**src/rtl/io_pkg.sv**
```systemverilog
// io_pkg: shared definitions for the IO output path.
//   IO_DATA_W  - width of an IO store payload (32)
//   IO_ADDR_W  - default IO port address width (8)
//   IO_DEPTH   - default posted-write FIFO depth (4)
//   io_entry_t - one queued store, packed {addr, data}, at the default widths
//   io_cnt_w() - width needed to hold an occupancy of 0..depth
package io_pkg;

  localparam int unsigned IO_DATA_W = 32;
  localparam int unsigned IO_ADDR_W = 8;
  localparam int unsigned IO_DEPTH  = 4;

  typedef struct packed {
    logic [IO_ADDR_W-1:0] addr;
    logic [IO_DATA_W-1:0] data;
  } io_entry_t;

  function automatic int unsigned io_cnt_w(input int unsigned depth);
    return $clog2(depth + 1);
  endfunction

endpackage

```
**src/rtl/io_out_buffer_if.sv**
```systemverilog
// io_out_buffer_if: store-side and peripheral-side signals of the IO output
// buffer, bundled for drop-in port compatibility.
//   Store side     : IOWrite, IOAddr, IOData (in), IOStall (out)
//   Peripheral side: IOOutValid, IOOutAddr, IOOutData (out), IOOutReady (in)
//   Status         : IOCount, IOLastOut (out)
//   slave  modport - the buffer itself
//   master modport - memory stage / peripheral / testbench driving the buffer
interface io_out_buffer_if
  import io_pkg::*;
#(
  parameter int unsigned DEPTH  = IO_DEPTH,
  parameter int unsigned ADDR_W = IO_ADDR_W
);

  localparam int unsigned CNT_W = io_cnt_w(DEPTH);

  logic                 IOWrite;
  logic [ADDR_W-1:0]    IOAddr;
  logic [IO_DATA_W-1:0] IOData;
  logic                 IOStall;
  logic                 IOOutValid;
  logic [ADDR_W-1:0]    IOOutAddr;
  logic [IO_DATA_W-1:0] IOOutData;
  logic                 IOOutReady;
  logic [CNT_W-1:0]     IOCount;
  logic [IO_DATA_W-1:0] IOLastOut;

  modport slave (
    input  IOWrite, IOAddr, IOData, IOOutReady,
    output IOStall, IOOutValid, IOOutAddr, IOOutData, IOCount, IOLastOut
  );

  modport master (
    output IOWrite, IOAddr, IOData, IOOutReady,
    input  IOStall, IOOutValid, IOOutAddr, IOOutData, IOCount, IOLastOut
  );

endinterface

```
**src/rtl/io_fifo_ptr.sv**
```systemverilog
// io_fifo_ptr: read/write pointer and occupancy registers for a
// power-of-two FIFO of DEPTH entries.
//   clk, rst_n   - clock, asynchronous active-low reset
//   push_req     - producer wants to write
//   pop_req      - consumer wants to read
//   push, pop    - qualified strobes (push refused when full, pop when empty)
//   wptr, rptr   - write / read slot indices, wrap DEPTH-1 -> 0
//   count        - occupied entries, 0..DEPTH
//   full, empty  - decoded from the registered count
module io_fifo_ptr
  import io_pkg::*;
#(
  parameter int unsigned DEPTH = IO_DEPTH
) (
  input  logic                       clk,
  input  logic                       rst_n,
  input  logic                       push_req,
  input  logic                       pop_req,
  output logic                       push,
  output logic                       pop,
  output logic [$clog2(DEPTH)-1:0]   wptr,
  output logic [$clog2(DEPTH)-1:0]   rptr,
  output logic [io_cnt_w(DEPTH)-1:0] count,
  output logic                       full,
  output logic                       empty
);

  localparam int unsigned PTR_W = $clog2(DEPTH);
  localparam int unsigned CNT_W = io_cnt_w(DEPTH);

  assign full  = (count == CNT_W'(DEPTH));
  assign empty = (count == '0);

  // A full FIFO refuses the push even if it pops in the same cycle; the
  // producer holds its store and retries next cycle.
  assign push = push_req & ~full;
  assign pop  = pop_req  & ~empty;

  // DEPTH is a power of two, so natural pointer overflow is the modulo wrap.
  always_ff @(posedge clk or negedge rst_n) begin
    if (!rst_n) begin
      wptr <= '0;
    end else if (push) begin
      wptr <= wptr + PTR_W'(1);
    end
  end

  always_ff @(posedge clk or negedge rst_n) begin
    if (!rst_n) begin
      rptr <= '0;
    end else if (pop) begin
      rptr <= rptr + PTR_W'(1);
    end
  end

  always_ff @(posedge clk or negedge rst_n) begin
    if (!rst_n) begin
      count <= '0;
    end else begin
      unique case ({push, pop})
        2'b10:   count <= count + CNT_W'(1);
        2'b01:   count <= count - CNT_W'(1);
        default: count <= count;
      endcase
    end
  end

endmodule

```
**src/rtl/io_out_buffer.sv**
```systemverilog
// io_out_buffer: posted-write buffer for the memory-mapped IO output port.
// IO stores from the memory stage are queued in a DEPTH-entry FIFO and
// drained in order to the peripheral over a valid/ready handshake; the
// pipeline is stalled while the FIFO is full so no store is dropped.
//   clk, rst_n - clock, asynchronous active-low reset
//   bus        - io_out_buffer_if.slave:
//                IOWrite/IOAddr/IOData in, IOStall out (store side)
//                IOOutValid/IOOutAddr/IOOutData out, IOOutReady in (peripheral)
//                IOCount, IOLastOut out (status / loopback)
// Build option IO_READBACK_EN: when defined, IOLastOut holds the data of the
// most recent entry accepted by the peripheral (0 until the first pop);
// when undefined, IOLastOut is tied to zero.
module io_out_buffer
  import io_pkg::*;
#(
  parameter int unsigned DEPTH  = IO_DEPTH,
  parameter int unsigned ADDR_W = IO_ADDR_W
) (
  input  logic              clk,
  input  logic              rst_n,
  io_out_buffer_if.slave    bus
);

  localparam int unsigned PTR_W = $clog2(DEPTH);
  localparam int unsigned CNT_W = io_cnt_w(DEPTH);

  // Same layout as io_entry_t, but sized by this instance's ADDR_W.
  typedef struct packed {
    logic [ADDR_W-1:0]    addr;
    logic [IO_DATA_W-1:0] data;
  } entry_t;

  entry_t           mem [DEPTH];
  entry_t           head;
  logic             push;
  logic             pop;
  logic             full;
  logic             empty;
  logic [PTR_W-1:0] wptr;
  logic [PTR_W-1:0] rptr;
  logic [CNT_W-1:0] count;

  io_fifo_ptr #(
    .DEPTH (DEPTH)
  ) u_ptr (
    .clk      (clk),
    .rst_n    (rst_n),
    .push_req (bus.IOWrite),
    .pop_req  (bus.IOOutReady),
    .push     (push),
    .pop      (pop),
    .wptr     (wptr),
    .rptr     (rptr),
    .count    (count),
    .full     (full),
    .empty    (empty)
  );

  // Storage carries no reset; stale slots are masked by the empty check.
  always_ff @(posedge clk) begin
    if (push) begin
      mem[wptr] <= '{addr: bus.IOAddr, data: bus.IOData};
    end
  end

  assign head = mem[rptr];

  assign bus.IOStall    = full;
  assign bus.IOOutValid = ~empty;
  assign bus.IOCount    = count;
  assign bus.IOOutAddr  = empty ? '0 : head.addr;
  assign bus.IOOutData  = empty ? '0 : head.data;

`ifdef IO_READBACK_EN
  logic [IO_DATA_W-1:0] last_out;

  always_ff @(posedge clk or negedge rst_n) begin
    if (!rst_n) begin
      last_out <= '0;
    end else if (pop) begin
      last_out <= head.data;
    end
  end

  assign bus.IOLastOut = last_out;
`else
  assign bus.IOLastOut = '0;
`endif

endmodule

```
**src/flat_wrapper.sv**
```systemverilog
// flat-port wrapper written by rule: the top's interface ports become plain ports
module io_out_buffer_flat import io_pkg::*;
#(
  parameter int unsigned DEPTH  = IO_DEPTH,
  parameter int unsigned ADDR_W = IO_ADDR_W
)
  (clk, rst_n, bus_IOWrite, bus_IOAddr, bus_IOData, bus_IOOutReady, bus_IOStall, bus_IOOutValid, bus_IOOutAddr, bus_IOOutData, bus_IOCount, bus_IOLastOut);
  io_out_buffer_if #(.DEPTH(DEPTH), .ADDR_W(ADDR_W)) bus_i ();
  input  logic clk;
  input  logic rst_n;
  input wire logic [$bits(bus_i.IOWrite)-1:0] bus_IOWrite;
  input wire logic [$bits(bus_i.IOAddr)-1:0] bus_IOAddr;
  input wire logic [$bits(bus_i.IOData)-1:0] bus_IOData;
  input wire logic [$bits(bus_i.IOOutReady)-1:0] bus_IOOutReady;
  output wire logic [$bits(bus_i.IOStall)-1:0] bus_IOStall;
  output wire logic [$bits(bus_i.IOOutValid)-1:0] bus_IOOutValid;
  output wire logic [$bits(bus_i.IOOutAddr)-1:0] bus_IOOutAddr;
  output wire logic [$bits(bus_i.IOOutData)-1:0] bus_IOOutData;
  output wire logic [$bits(bus_i.IOCount)-1:0] bus_IOCount;
  output wire logic [$bits(bus_i.IOLastOut)-1:0] bus_IOLastOut;
  assign bus_i.IOWrite = bus_IOWrite;
  assign bus_i.IOAddr = bus_IOAddr;
  assign bus_i.IOData = bus_IOData;
  assign bus_i.IOOutReady = bus_IOOutReady;
  assign bus_IOStall = bus_i.IOStall;
  assign bus_IOOutValid = bus_i.IOOutValid;
  assign bus_IOOutAddr = bus_i.IOOutAddr;
  assign bus_IOOutData = bus_i.IOOutData;
  assign bus_IOCount = bus_i.IOCount;
  assign bus_IOLastOut = bus_i.IOLastOut;
  io_out_buffer #(.DEPTH(DEPTH), .ADDR_W(ADDR_W)) u_core (.clk(clk), .rst_n(rst_n), .bus(bus_i));
endmodule
```
**config.mk**
```make
export PLATFORM = asap7
export DESIGN_NAME = io_out_buffer_flat
export DESIGN_NICKNAME = d
export VERILOG_FILES = /design/src/rtl/io_pkg.sv /design/src/rtl/io_out_buffer_if.sv /design/src/rtl/io_fifo_ptr.sv /design/src/rtl/io_out_buffer.sv /design/src/flat_wrapper.sv
export SDC_FILE = /design/constraint.sdc
export NUM_CORES = 1
export LEC_CHECK = 0
export CORE_MARGIN = 1
export CORE_UTILIZATION = 35
export CORNER = BC
export DETAILED_ROUTE_END_ITERATION = 16
export DONT_BUFFER_PORTS = 1
export HOLD_SLACK_MARGIN = 15.0
export MAX_ROUTING_LAYER = M5
export PLACE_DENSITY = 0.51
export SKIP_LAST_GASP = 1
export SLEW_MARGIN = 20
export SYNTH_ARGS = -nofsm -noshare
export SYNTH_HDL_FRONTEND = slang
export SYNTH_SLANG_ARGS = --single-unit
```
**constraint.sdc**
```tcl
# times in ps, capacitances in fF
create_clock -name clk -period 160 [get_ports clk]
set_clock_uncertainty 15 [all_clocks]
set_input_delay 8 -clock clk [delete_from_list [all_inputs] [get_ports clk]]
set_output_delay 8 -clock clk [all_outputs]
set_load 5 [all_outputs]
```
==> run_results.csv, run 1 <==
group,metric,value,unit
logic_synthesis,netlist.area_leader.share,40.28,%
power_and_ir_drop,p_total,12.29,mW
timing,whs,18.17,ps
worst_setup_path,regToRegEndpoint,"u_core.mem[1][22]",
logic_synthesis,synth_cell_types,26,
clock_network,clockRootBuffer,"BUFx4",
global_route,overflow,0,
logic_synthesis,seq_area_frac_synth,42.57,%
timing,finalHoldViolations,0,
timing,tightest_slew,55.14,ps
floorplanning,row_count,67,
worst_setup_path,crit_end,"bus_IOOutData[16]",
timing,finalCritPeriodShare,154.6,%
global_route,grt_pass1_vias,8432,
clock_network,cts_sinks,167,
place,place_area,126.0,um2
logic_synthesis,syn_inst,915,
timing,setup_ws,-87.42,ps
worst_setup_path,startpoint_type,"flop",
power_and_ir_drop,p_int,7.735,mW
power_and_ir_drop,seq_power_share,31.0,%
power_and_ir_drop,power_density,72580,nW/um2
logic_synthesis,syn_area_per_cell,0.1266,um2
worst_setup_path,path_class,"flop to output pin",
floorplanning,die-area,407.7,um2
floorplanning,die_h,20.19,um
cells_and_area,stdcell_area,169.4,um2
timing,slew_headroom,82.77,%
drt,m4WireLength,181,um
clock_network,insertion_delay,63,ps
worst_setup_path,crit_chain,"BUFx10 > BUFx6f > NAND2x1 > OA211x2 > OA21x2",
power_and_ir_drop,ir_drop,13.14,mV
logic_synthesis,yosys.area.top_type,"DFFHQNx1",
global_route,grt_pass1_wl,4500,um
drt,wire_per_inst,2.052,um
place,place_inst,1065,
logic_synthesis,ys_warn_count,1,
run_status,status,"finished with violations",
drt,m2_length,1292,um
floorplanning,die_x,20.19,um
job,maxCapViolCount,0,
worst_setup_path,cp.arrival,224,ps
run_status,failed_checks,"setup timing",
logic_synthesis,synthTopCellsByArea,"DFFHQNx1 (40%), NOR2x1 (9.1%), OA211x2 (8.6%)",
logic_synthesis,ys_ff_latch,167,
place,globalplace.congestion,0.5476,
cells_and_area,final_nets,1365,
worst_setup_path,cp_max_fo,18,
drt,vias,9320,
logic_synthesis,syn_area,115.8,um2
cells_and_area,layout-drive-gt1-share,59.71,%
hold_path,hp-class,"input pin to flop",
worst_setup_path,r2r-start,"u_core.u_ptr.count[1]",
cells_and_area,antennaDiodeCount,0,
timing,fmax,4042,MHz
clock_network,numCtsBuffers,17,
worst_setup_path,crit_start,"u_core.u_ptr.rptr[0]",
clock_network,clk_pin_slew,14,ps
worst_setup_path,slowest_stage,"DFFASRHQNx1",
power_and_ir_drop,clkPwrFrac,13.8,%
cells_and_area,area.growth.synth_to_final,46.21,%
drt,viasPerCell,6.353,
drt,dr_wl_m3,1442,um
floorplanning,core,328.2,um2
drt,drtAntennaViolNets,0,
drt,dr.pass1.iters,4,
power_and_ir_drop,switchingPower,4.557,mW
power_and_ir_drop,combPwrFrac,55.2,%
floorplanning,io_pins,121,
worst_setup_path,cp-end-kind,"output pin",
place,io_buffer_count,0,
clock_network,cts_tree,"done",
drt,drt_iter0_drc,130,
timing,setup_viol,211,
global_route,grtUsageTotal,11.50,%
timing,setup_tns,-7970,ps
power_and_ir_drop,p_leak,112.7,nW
drt,wl,3010,um
clock_network,clock_path_buffers,2,
drt,top_layer,"M5",
drt,drc_errors,0,
global_route,grt_max_degree,22,
timing,maxSlewViolCount,0,
power_and_ir_drop,sw_frac_of_total,37.07,%
place,dp_hpwl,1665,um
worst_setup_path,cp.required,137,ps
clock_network,cts.htree.levels,4,
timing,period_minus_slack,247.4,ps
cells_and_area,instances_no_fill,1467,
floorplanning,initial_utilization,35.29,%
timing,rsz0062_at_grt,"true",
worst_setup_path,r2r_slack,-37,ps
worst_setup_path,rr_worst_depth,7,
worst_setup_path,worst_path_largest_cell_delay,49,ps
[metrics by stage]
stage               setup WS [ps]  utilization (%)
global placement           -29.17            38.40
detailed placement         -31.53            38.40
finish                     -87.42            51.60
global route               -94.73            51.60
floorplan                  -25.45                -
CTS                        -86.50            48.96
[power groups by stage]
stage	clock network (mW)	registers, mW	logic [mW]
finish	1.70	3.81	6.79
global route	1.76	3.85	7.06
CTS	1.71	3.79	6.58
detailed placement	0	3.81	5.60
global placement	0	3.81	5.57
floorplan	0	3.77	5.07
[kinds of logic after synthesis]
kind of cell	synth area share, %
compound gates	25.45
simple gates	19.38
buf+inv	11.83
flops	42.57
xor+xnor	0.6923
other cells	0.07552
[placed cells by master (no fill, tap or decap), drive strengths merged]
master     count
BUF          480
AO21         162
DFFHQN       160
NOR2         121
INV           95
OA211         85
NAND2         84
OA21          42
AND3          41
TIELO         32
DFFASRHQN      7
TIEHI          7
AND2           5
XNOR2          4
OR3            3
OR5            1
AOI21          1
OAI21          1
XOR2           1
AOI22          1
[cell type report]
class	instances	area, um2
fillers	1668	158.9
multi-input cells	552	59.62
flip-flops and latches	167	49.31
repair buffers	455	44.48
clock buffers	25	5.774
inverters	89	4.068
well taps	134	3.907
tie cells	39	1.706
clock inverters	6	0.4957
[sequential cells by signal, indices dropped and copies added, names as in the netlist]
register	cells
u_core.u_ptr.wptr	2
u_core.u_ptr.count	3
u_core.mem	160
u_core.u_ptr.rptr	2
[metal layers]
metal	GRT usage, %	vias to the layer above
M1	-	3757
M2	21.39	5084
M3	17.31	389
M4	1.835	90
M5	2.494	0
M6	-	0
M7	-	-
[worst max-delay path, delay by kind of cell (launching register included)]
family	cells	cell delay [ps]
flip-flops	1	49
AND/OR/NAND/NOR	1	13
buffers and inverters	2	48
AO/OA/AOI/OAI	2	43
[synth_stat cells]
cell / number
AND2x2: 5
OR3x1: 3
OA211x2: 85
BUFx6f: 22
NAND2x1: 82
NOR2x1: 121
DFFHQNx1: 160
BUFx12f: 2
BUFx2: 75
TIELOx1: 1
OA21x2: 42
OAI21x1: 1
BUFx3: 3
DFFASRHQNx1: 7
AO21x2: 50
OR5x1: 1
XNOR2x2: 4
INVx1: 89
AOI22x1: 1
TIEHIx1: 1
XOR2x2: 1
AND3x1: 41
AO21x1: 112
AOI21x1: 1
NAND2x2: 2
BUFx4f: 3
[worst min-delay path by stage]
stage / startpoint / end / slack [ps] / cells past startpoint
after global routing: bus_IOData[30] / u_core.mem[0][30] / 15 / 8
final: bus_IOData[30] / u_core.mem[0][30] / 18 / 8
after detailed placement: rst_n / u_core.u_ptr.count[1] / -24 / 0
after CTS: bus_IOAddr[3] / u_core.mem[3][35] / -71 / 1
after global placement: rst_n / u_core.u_ptr.count[1] / -24 / 0
after floorplan: rst_n / u_core.u_ptr.count[0] / -24 / 0
[what timing repair did]
item,in CTS,in global routing
pin swaps,16,23
gates resized for setup,148,51
hold buffers,230,88
cloned,26,2
setup buffers,25,10
setup endpoints to repair,211,211
endpoints found under the hold margin,174,163
Power figures use the tool's default switching activity.
==> run 2: changes to the inputs <==
- PLACE_DENSITY: 0.51 -> 0.5
==> run 2 against run 1 <==
The flow still finishes with violations (setup timing). Non-clock buffer count is 13 lower. Flip-flop and latch count stayed put. Total power is 1.3% lower. First-iteration DRC count is 22% higher. Sequential power hardly changed. Design area is 0.77% lower. Final cell count is 0.75% lower. Sequential share of layout area is 0.23 points higher. Utilization is 0.40 points lower. Count of clock-buffer cells in the layout is 5 lower.
==> run_results.csv, run 2 (same netlist as run 1, synthesis figures left out) <==
group,metric,value,unit
run_status,status,"finished with violations",
run_status,failed_checks,"setup timing",
global_route,grtUsageTotal,11.77,%
place,io_buffer_count,0,
job,maxCapViolCount,0,
power_and_ir_drop,ir_drop,16.09,mV
worst_setup_path,regToRegEndpoint,"u_core.mem[1][3]",
cells_and_area,layout-drive-gt1-share,59.68,%
cells_and_area,reg_top3,"u_core.mem: 160 flops, u_core.u_ptr.count: 3 flops",
worst_setup_path,cp_max_fo,20,
timing,finalHoldViolations,0,
timing,rsz0062_at_grt,"true",
timing,tightest_slew,47.91,ps
drt,drtAntennaViolNets,0,
global_route,grt_pass1_vias,8491,
floorplanning,core,328.2,um2
drt,wire_per_inst,2.128,um
timing,setup_viol,211,
floorplanning,die_h,20.19,um
timing,fmax,4065,MHz
hold_path,min-delay-start,"bus_IOData[7]",
drt,viasPerCell,6.420,
clock_network,clock_path_buffers,2,
worst_setup_path,startpoint_type,"flop",
worst_setup_path,cp-end-kind,"output pin",
floorplanning,initial_utilization,35.29,%
hold_path,holdPathEnd,"u_core.mem[0][7]",
cells_and_area,regMostFlops,"u_core.mem",
cells_and_area,final_nets,1353,
drt,vias,9348,
drt,dr.pass1.iters,4,
clock_network,numCtsBuffers,17,
drt,drc_errors,0,
cells_and_area,final_cell_mix,"BUFx2 (319), DFFHQNx1 (160), NOR2x2 (120), AO21x1 (112), OA211x2 (86)",
timing,finalCritPeriodShare,153.8,%
timing,setup_tns,-8241,ps
drt,m4WireLength,187,um
drt,wl,3098,um
floorplanning,die_x,20.19,um
hold_path,hp-class,"input pin to flop",
timing,whs,16.36,ps
timing,setup_ws,-86.02,ps
worst_setup_path,path_class,"flop to output pin",
drt,dr_wl_m3,1514,um
floorplanning,io_pins,121,
clock_network,clk_pin_slew,16,ps
worst_setup_path,r2r-start,"u_core.u_ptr.count[0]",
clock_network,clockRootBuffer,"BUFx4",
clock_network,cts.htree.levels,4,
worst_setup_path,rr_worst_depth,6,
clock_network,insertion_delay,64,ps
power_and_ir_drop,p_leak,110.3,nW
clock_network,cts_sinks,167,
drt,drt_iter0_drc,159,
drt,m2_length,1320,um
place,globalplace.congestion,0.5538,
power_and_ir_drop,power_density,72230,nW/um2
timing,slew_headroom,85.03,%
clock_network,cts_tree,"done",
floorplanning,die-area,407.7,um2
hold_path,hold_depth,8,
worst_setup_path,cp.required,137,ps
timing,period_minus_slack,246.0,ps
cells_and_area,antennaDiodeCount,0,
worst_setup_path,cp.arrival,223,ps
worst_setup_path,r2r_slack,-37,ps
cells_and_area,area.growth.synth_to_final,45.07,%
global_route,grt_pass1_wl,4570,um
cells_and_area,layout_commonest_cell,"BUFx2",
cells_and_area,largest_reg_flops,160,
timing,maxSlewViolCount,0,
global_route,grt_max_degree,24,
global_route,overflow,0,
floorplanning,row_count,67,
cells_and_area,num-fill-cells,1743,
place,dp_hpwl,1643,um
run 2: cell count changes in the layout (fill, tap and decap cells not counted), sizes merged:
cell,previous run,this run
BUF,480,462
CKINVDC,0,3
INV,95,98
OA211,85,86
run 2: final cells by class:
| cell class | instances | area, um2 | area share (%) |
|---|---|---|---|
| Clock buffer | 20 | 4.476 | 2.664 |
| Inverter | 89 | 4.053 | 2.412 |
| Tap cell | 134 | 3.907 | 2.325 |
| Clock inverter | 12 | 1.881 | 1.119 |
| Sequential cell | 167 | 49.31 | 29.34 |
| Multi-Input combinational cell | 553 | 60.03 | 35.72 |
| Timing Repair Buffer | 442 | 42.69 | 25.40 |
| Tie cell | 39 | 1.706 | 1.015 |
run 2: worst max path at each step:
stage / start / end
floorplan: u_core.u_ptr.count[1] / u_core.mem[1][0]
global placement: u_core.u_ptr.wptr[0] / u_core.mem[2][3]
detailed placement: u_core.u_ptr.wptr[0] / u_core.mem[2][3]
CTS: u_core.u_ptr.rptr[0] / bus_IOOutData[29]
global route: u_core.u_ptr.rptr[0] / bus_IOOutData[22]
finish: u_core.u_ptr.rptr[0] / bus_IOOutData[11]
run 2: where the power goes:
| part | total, mW | internal [mW] | switching (mW) |
|---|---|---|---|
| registers | 3.81 | 3.06 | 0.748 |
| logic | 6.76 | 3.57 | 3.19 |
| clock network | 1.57 | 0.858 | 0.712 |
run 2: metrics by stage:
stage / area, um2 / total power, mW / utilization, % / instances / setup WS [ps]
6_report: 168.0 / 12.14 / 51.20 / 1456 / -86.02
5_1_grt: 168.0 / 12.52 / 51.20 / 1456 / -95.08
4_1_cts: 159.6 / 11.98 / 48.63 / 1362 / -87.20
3_5_place_dp: 123.6 / 9.304 / 37.67 / 1041 / -27.85
3_3_place_gp: 123.6 / 9.277 / 37.67 / 1041 / -26.59
2_1_floorplan: 123.9 / 8.834 / - / 952 / -25.45
run 2: layer usage:
layer / part of all wire (%) / global-route usage, %
M2: 43 / 21.29
M3: 49 / 18.16
M4: 6.0 / 2.361
M5: 2.5 / 2.125
M6: 0 / -
M7: 0 / -
run 2: critical path, cell delays in order, from the launching register on:
cell and delay [ps]:
DFFASRHQNx1 52, BUFx6f 24, BUFx12f 18, NAND2x1 13, OA211x2 20, OA21x2 22
run 2: what timing repair did:
| item | CTS | global route |
|---|---|---|
| hold buffers | 229 | 88 |
| setup buffers | 33 | 13 |
| gates resized for setup | 143 | 45 |
| endpoints found under the hold margin | 174 | 167 |
| cloned | 28 | 4 |
| pin swaps | 31 | 13 |
| endpoints found under the setup margin | 211 | 211 |
==> run 3: changes to the inputs <==
- ABC_AREA: default -> 1
==> run 3 against run 2 <==
The flow still finishes with violations (setup timing). First-iteration DRC count is 42% lower. Critical path depth grew 1. Area after synthesis is 4.7% lower. Critical path type unchanged. Highest routed layer unchanged.
==> run_results.csv, run 3 <==
group,metric,value,unit
run_status,status,"finished with violations",
run_status,failed_checks,"setup timing",
global_route,grt_max_degree,43,
drt,wire_per_inst,2.099,um
cells_and_area,instances_no_fill,1370,
timing,slew_headroom,82.27,%
logic_synthesis,synth_cell_types,23,
logic_synthesis,synthTopCellsByArea,"DFFHQNx1 (42%), AO21x1 (17%), OA21x2 (7.5%)",
timing,rsz0062_at_grt,"true",
cells_and_area,largest_reg_flops,160,
floorplanning,row_count,65,
floorplanning,die_h,19.76,um
cells_and_area,final_nets,1273,
global_route,grt_pass1_wl,4333,um
logic_synthesis,syn_inst,830,
power_and_ir_drop,power_density,73870,nW/um2
logic_synthesis,synth-xor-area-share,1.017,%
logic_synthesis,synthAdderAreaFrac,0,%
timing,fmax,4167,MHz
worst_setup_path,crit_chain,"BUFx3 > BUFx6f > NAND2x2 > INVx5 > BUFx12f > AOI21x1",
timing,setup_viol,212,
hold_path,holdPathEnd,"u_core.u_ptr.wptr[1]",
clock_network,numCtsBuffers,17,
logic_synthesis,seq_area_frac_synth,44.68,%
global_route,grtUsageTotal,11.48,%
logic_synthesis,synthSimpleGateAreaFrac,14.61,%
drt,dr.pass1.iters,3,
timing,finalHoldViolations,0,
worst_setup_path,r2r_slack,-49,ps
place,globalplace.congestion,0.5708,
hold_path,hold_depth,8,
clock_network,cts.htree.levels,4,
worst_setup_path,cp.arrival,217,ps
logic_synthesis,synth_comb_area_leader,"compound AO/OA/AOI/OAI gates",
timing,finalCritPeriodShare,150.0,%
logic_synthesis,synth_top_flop_cell,"DFFHQNx1",
power_and_ir_drop,p_total,12.07,mW
worst_setup_path,slowest_stage,"DFFASRHQNx1",
drt,drc_errors,0,
timing,setup_ws,-79.97,ps
clock_network,insertion_delay,63,ps
logic_synthesis,synth_commonest_cells,"AO21x1 (212), DFFHQNx1 (160), NAND2x1 (86)",
job,maxCapViolCount,0,
worst_setup_path,cp-end-kind,"output pin",
logic_synthesis,async_reset_ff_share,4.192,%
worst_setup_path,r2r-start,"u_core.u_ptr.count[2]",
timing,maxSlewViolCount,0,
worst_setup_path,path_class,"flop to output pin",
timing,tightest_slew,56.72,ps
floorplanning,initial_utilization,35.50,%
floorplanning,core,310.8,um2
hold_path,hp-class,"input pin to flop",
global_route,overflow,0,
worst_setup_path,cp.required,137,ps
clock_network,clk_pin_slew,13,ps
drt,drtAntennaViolNets,0,
worst_setup_path,startpoint_type,"flop",
cells_and_area,layout-drive-gt1-share,59.19,%
cells_and_area,area.growth.synth_to_final,48.12,%
place,dp_hpwl,1612,um
floorplanning,die_x,19.76,um
logic_synthesis,netlist.area_leader.share,42.28,%
logic_synthesis,yosys.area.top_type,"DFFHQNx1",
logic_synthesis,synth_most_common_cell,"AO21x1",
power_and_ir_drop,p_leak,109.0,nW
floorplanning,die-area,390.3,um2
clock_network,cts_tree,"done",
cells_and_area,regMostFlops,"u_core.mem",
cells_and_area,layout_commonest_cell,"BUFx2",
drt,wl,2876,um
hold_path,min-delay-start,"bus_IOWrite",
place,dp_slack,-41.47,ps
logic_synthesis,ys_warn_count,1,
clock_network,clockRootBuffer,"BUFx4",
place,place_inst,978,
drt,vias,8832,
power_and_ir_drop,ir_drop,13.94,mV
worst_setup_path,rr_worst_depth,9,
cells_and_area,antennaDiodeCount,0,
drt,drt_iter0_drc,92,
worst_setup_path,cp_max_fo,8,
cells_and_area,final_cell_mix,"BUFx2 (305), AO21x1 (212), DFFHQNx1 (160), OA21x2 (81), NOR2x2 (74)",
logic_synthesis,synth_compound_area_share,31.75,%
clock_network,clock_path_buffers,2,
timing,period_minus_slack,240.0,ps
logic_synthesis,syn_area,110.4,um2
cells_and_area,reg_top3,"u_core.mem: 160 flops, u_core.u_ptr.count: 3 flops",
floorplanning,io_pins,121,
place,io_buffer_count,0,
drt,viasPerCell,6.447,
worst_setup_path,worst_path_largest_cell_delay,43,ps
global_route,grt_pass1_vias,8433,
logic_synthesis,syn_area_per_cell,0.1330,um2
worst_setup_path,regToRegEndpoint,"u_core.mem[2][13]",
logic_synthesis,ys_ff_latch,167,
clock_network,cts_sinks,167,
==> run 3: layout make-up <==
class	count	area, um2
Tap cell	130	3.791
Sequential cell	167	49.31
Fill cell	1493	147.4
Clock inverter	5	0.3937
Inverter	12	0.7436
Tie cell	39	1.706
Timing Repair Buffer	435	42.09
Multi-Input combinational cell	557	60.65
Clock buffer	25	4.768
==> run 3: cell families (layout without fill, tap and decap cells) <==
group           Yosys count  in the layout
flops                   167            167
simple gates            180            183
other cells               2             39
compound gates          367            367
buf+inv                 107            477
xor+xnor                  7              7
==> run 3: metal layers <==
metal | track usage (%) | vias up | routed length (um)
M1 | - | 3522 | -
M5 | 2.140 | 0 | 68
M3 | 18.40 | 376 | 1489
M7 | - | - | 0
M6 | - | 0 | 0
M4 | 2.993 | 78 | 205
M2 | 19.27 | 4856 | 1113
==> run 3: per-stage QoR <==
stage / hold slack [ps] / setup TNS (ps) / cell area, um2 / utilization (%)
after floorplan: -23.90 / -7007 / 112.1 / -
after global placement: -23.65 / -6052 / 116.4 / 37.43
after detailed placement: -23.63 / -6270 / 116.4 / 37.43
after CTS: -68.93 / -10296 / 148.1 / 47.65
after global routing: 15.72 / -11482 / 163.5 / 52.58
final: 17.60 / -9956 / 163.5 / 52.58
==> run 3: critical path: cells and delay by family (launching register included) <==
kind,cells,cell delay (ps)
flops,1,43
compound gates,1,23
simple gates,1,12
buf+inv,4,64
==> run 3: how the worst max path moves through the flow <==
| stage | start | end | slack [ps] | cells after the start |
|---|---|---|---|---|
| 6_report | u_core.u_ptr.count[2] | bus_IOOutData[26] | -80 | 6 |
| 4_1_cts | u_core.u_ptr.rptr[1] | bus_IOOutAddr[2] | -81 | 5 |
| 2_1_floorplan | u_core.u_ptr.count[1] | u_core.mem[1][10] | -36 | 6 |
| 3_5_place_dp | u_core.u_ptr.count[0] | u_core.mem[0][31] | -41 | 6 |
| 5_1_grt | u_core.u_ptr.count[2] | bus_IOOutData[2] | -89 | 6 |
| 3_3_place_gp | u_core.u_ptr.count[0] | u_core.mem[0][7] | -40 | 6 |
==> run 3: what timing repair did <==
action | 4_1_cts | 5_1_grt
pin swaps | 24 | 25
gates cloned | 27 | 4
setup buffers | 24 | 16
setup endpoints to repair | 212 | 212
hold buffers | 213 | 88
gates resized for setup | 151 | 144
endpoints found under the hold margin | 174 | 71
==> run 3: report_power, final <==
part | total, mW | switching (mW) | internal (mW)
Combinational | 6.83 | 3.31 | 3.52
Clock | 1.44 | 0.610 | 0.834
Sequential | 3.80 | 0.768 | 3.03
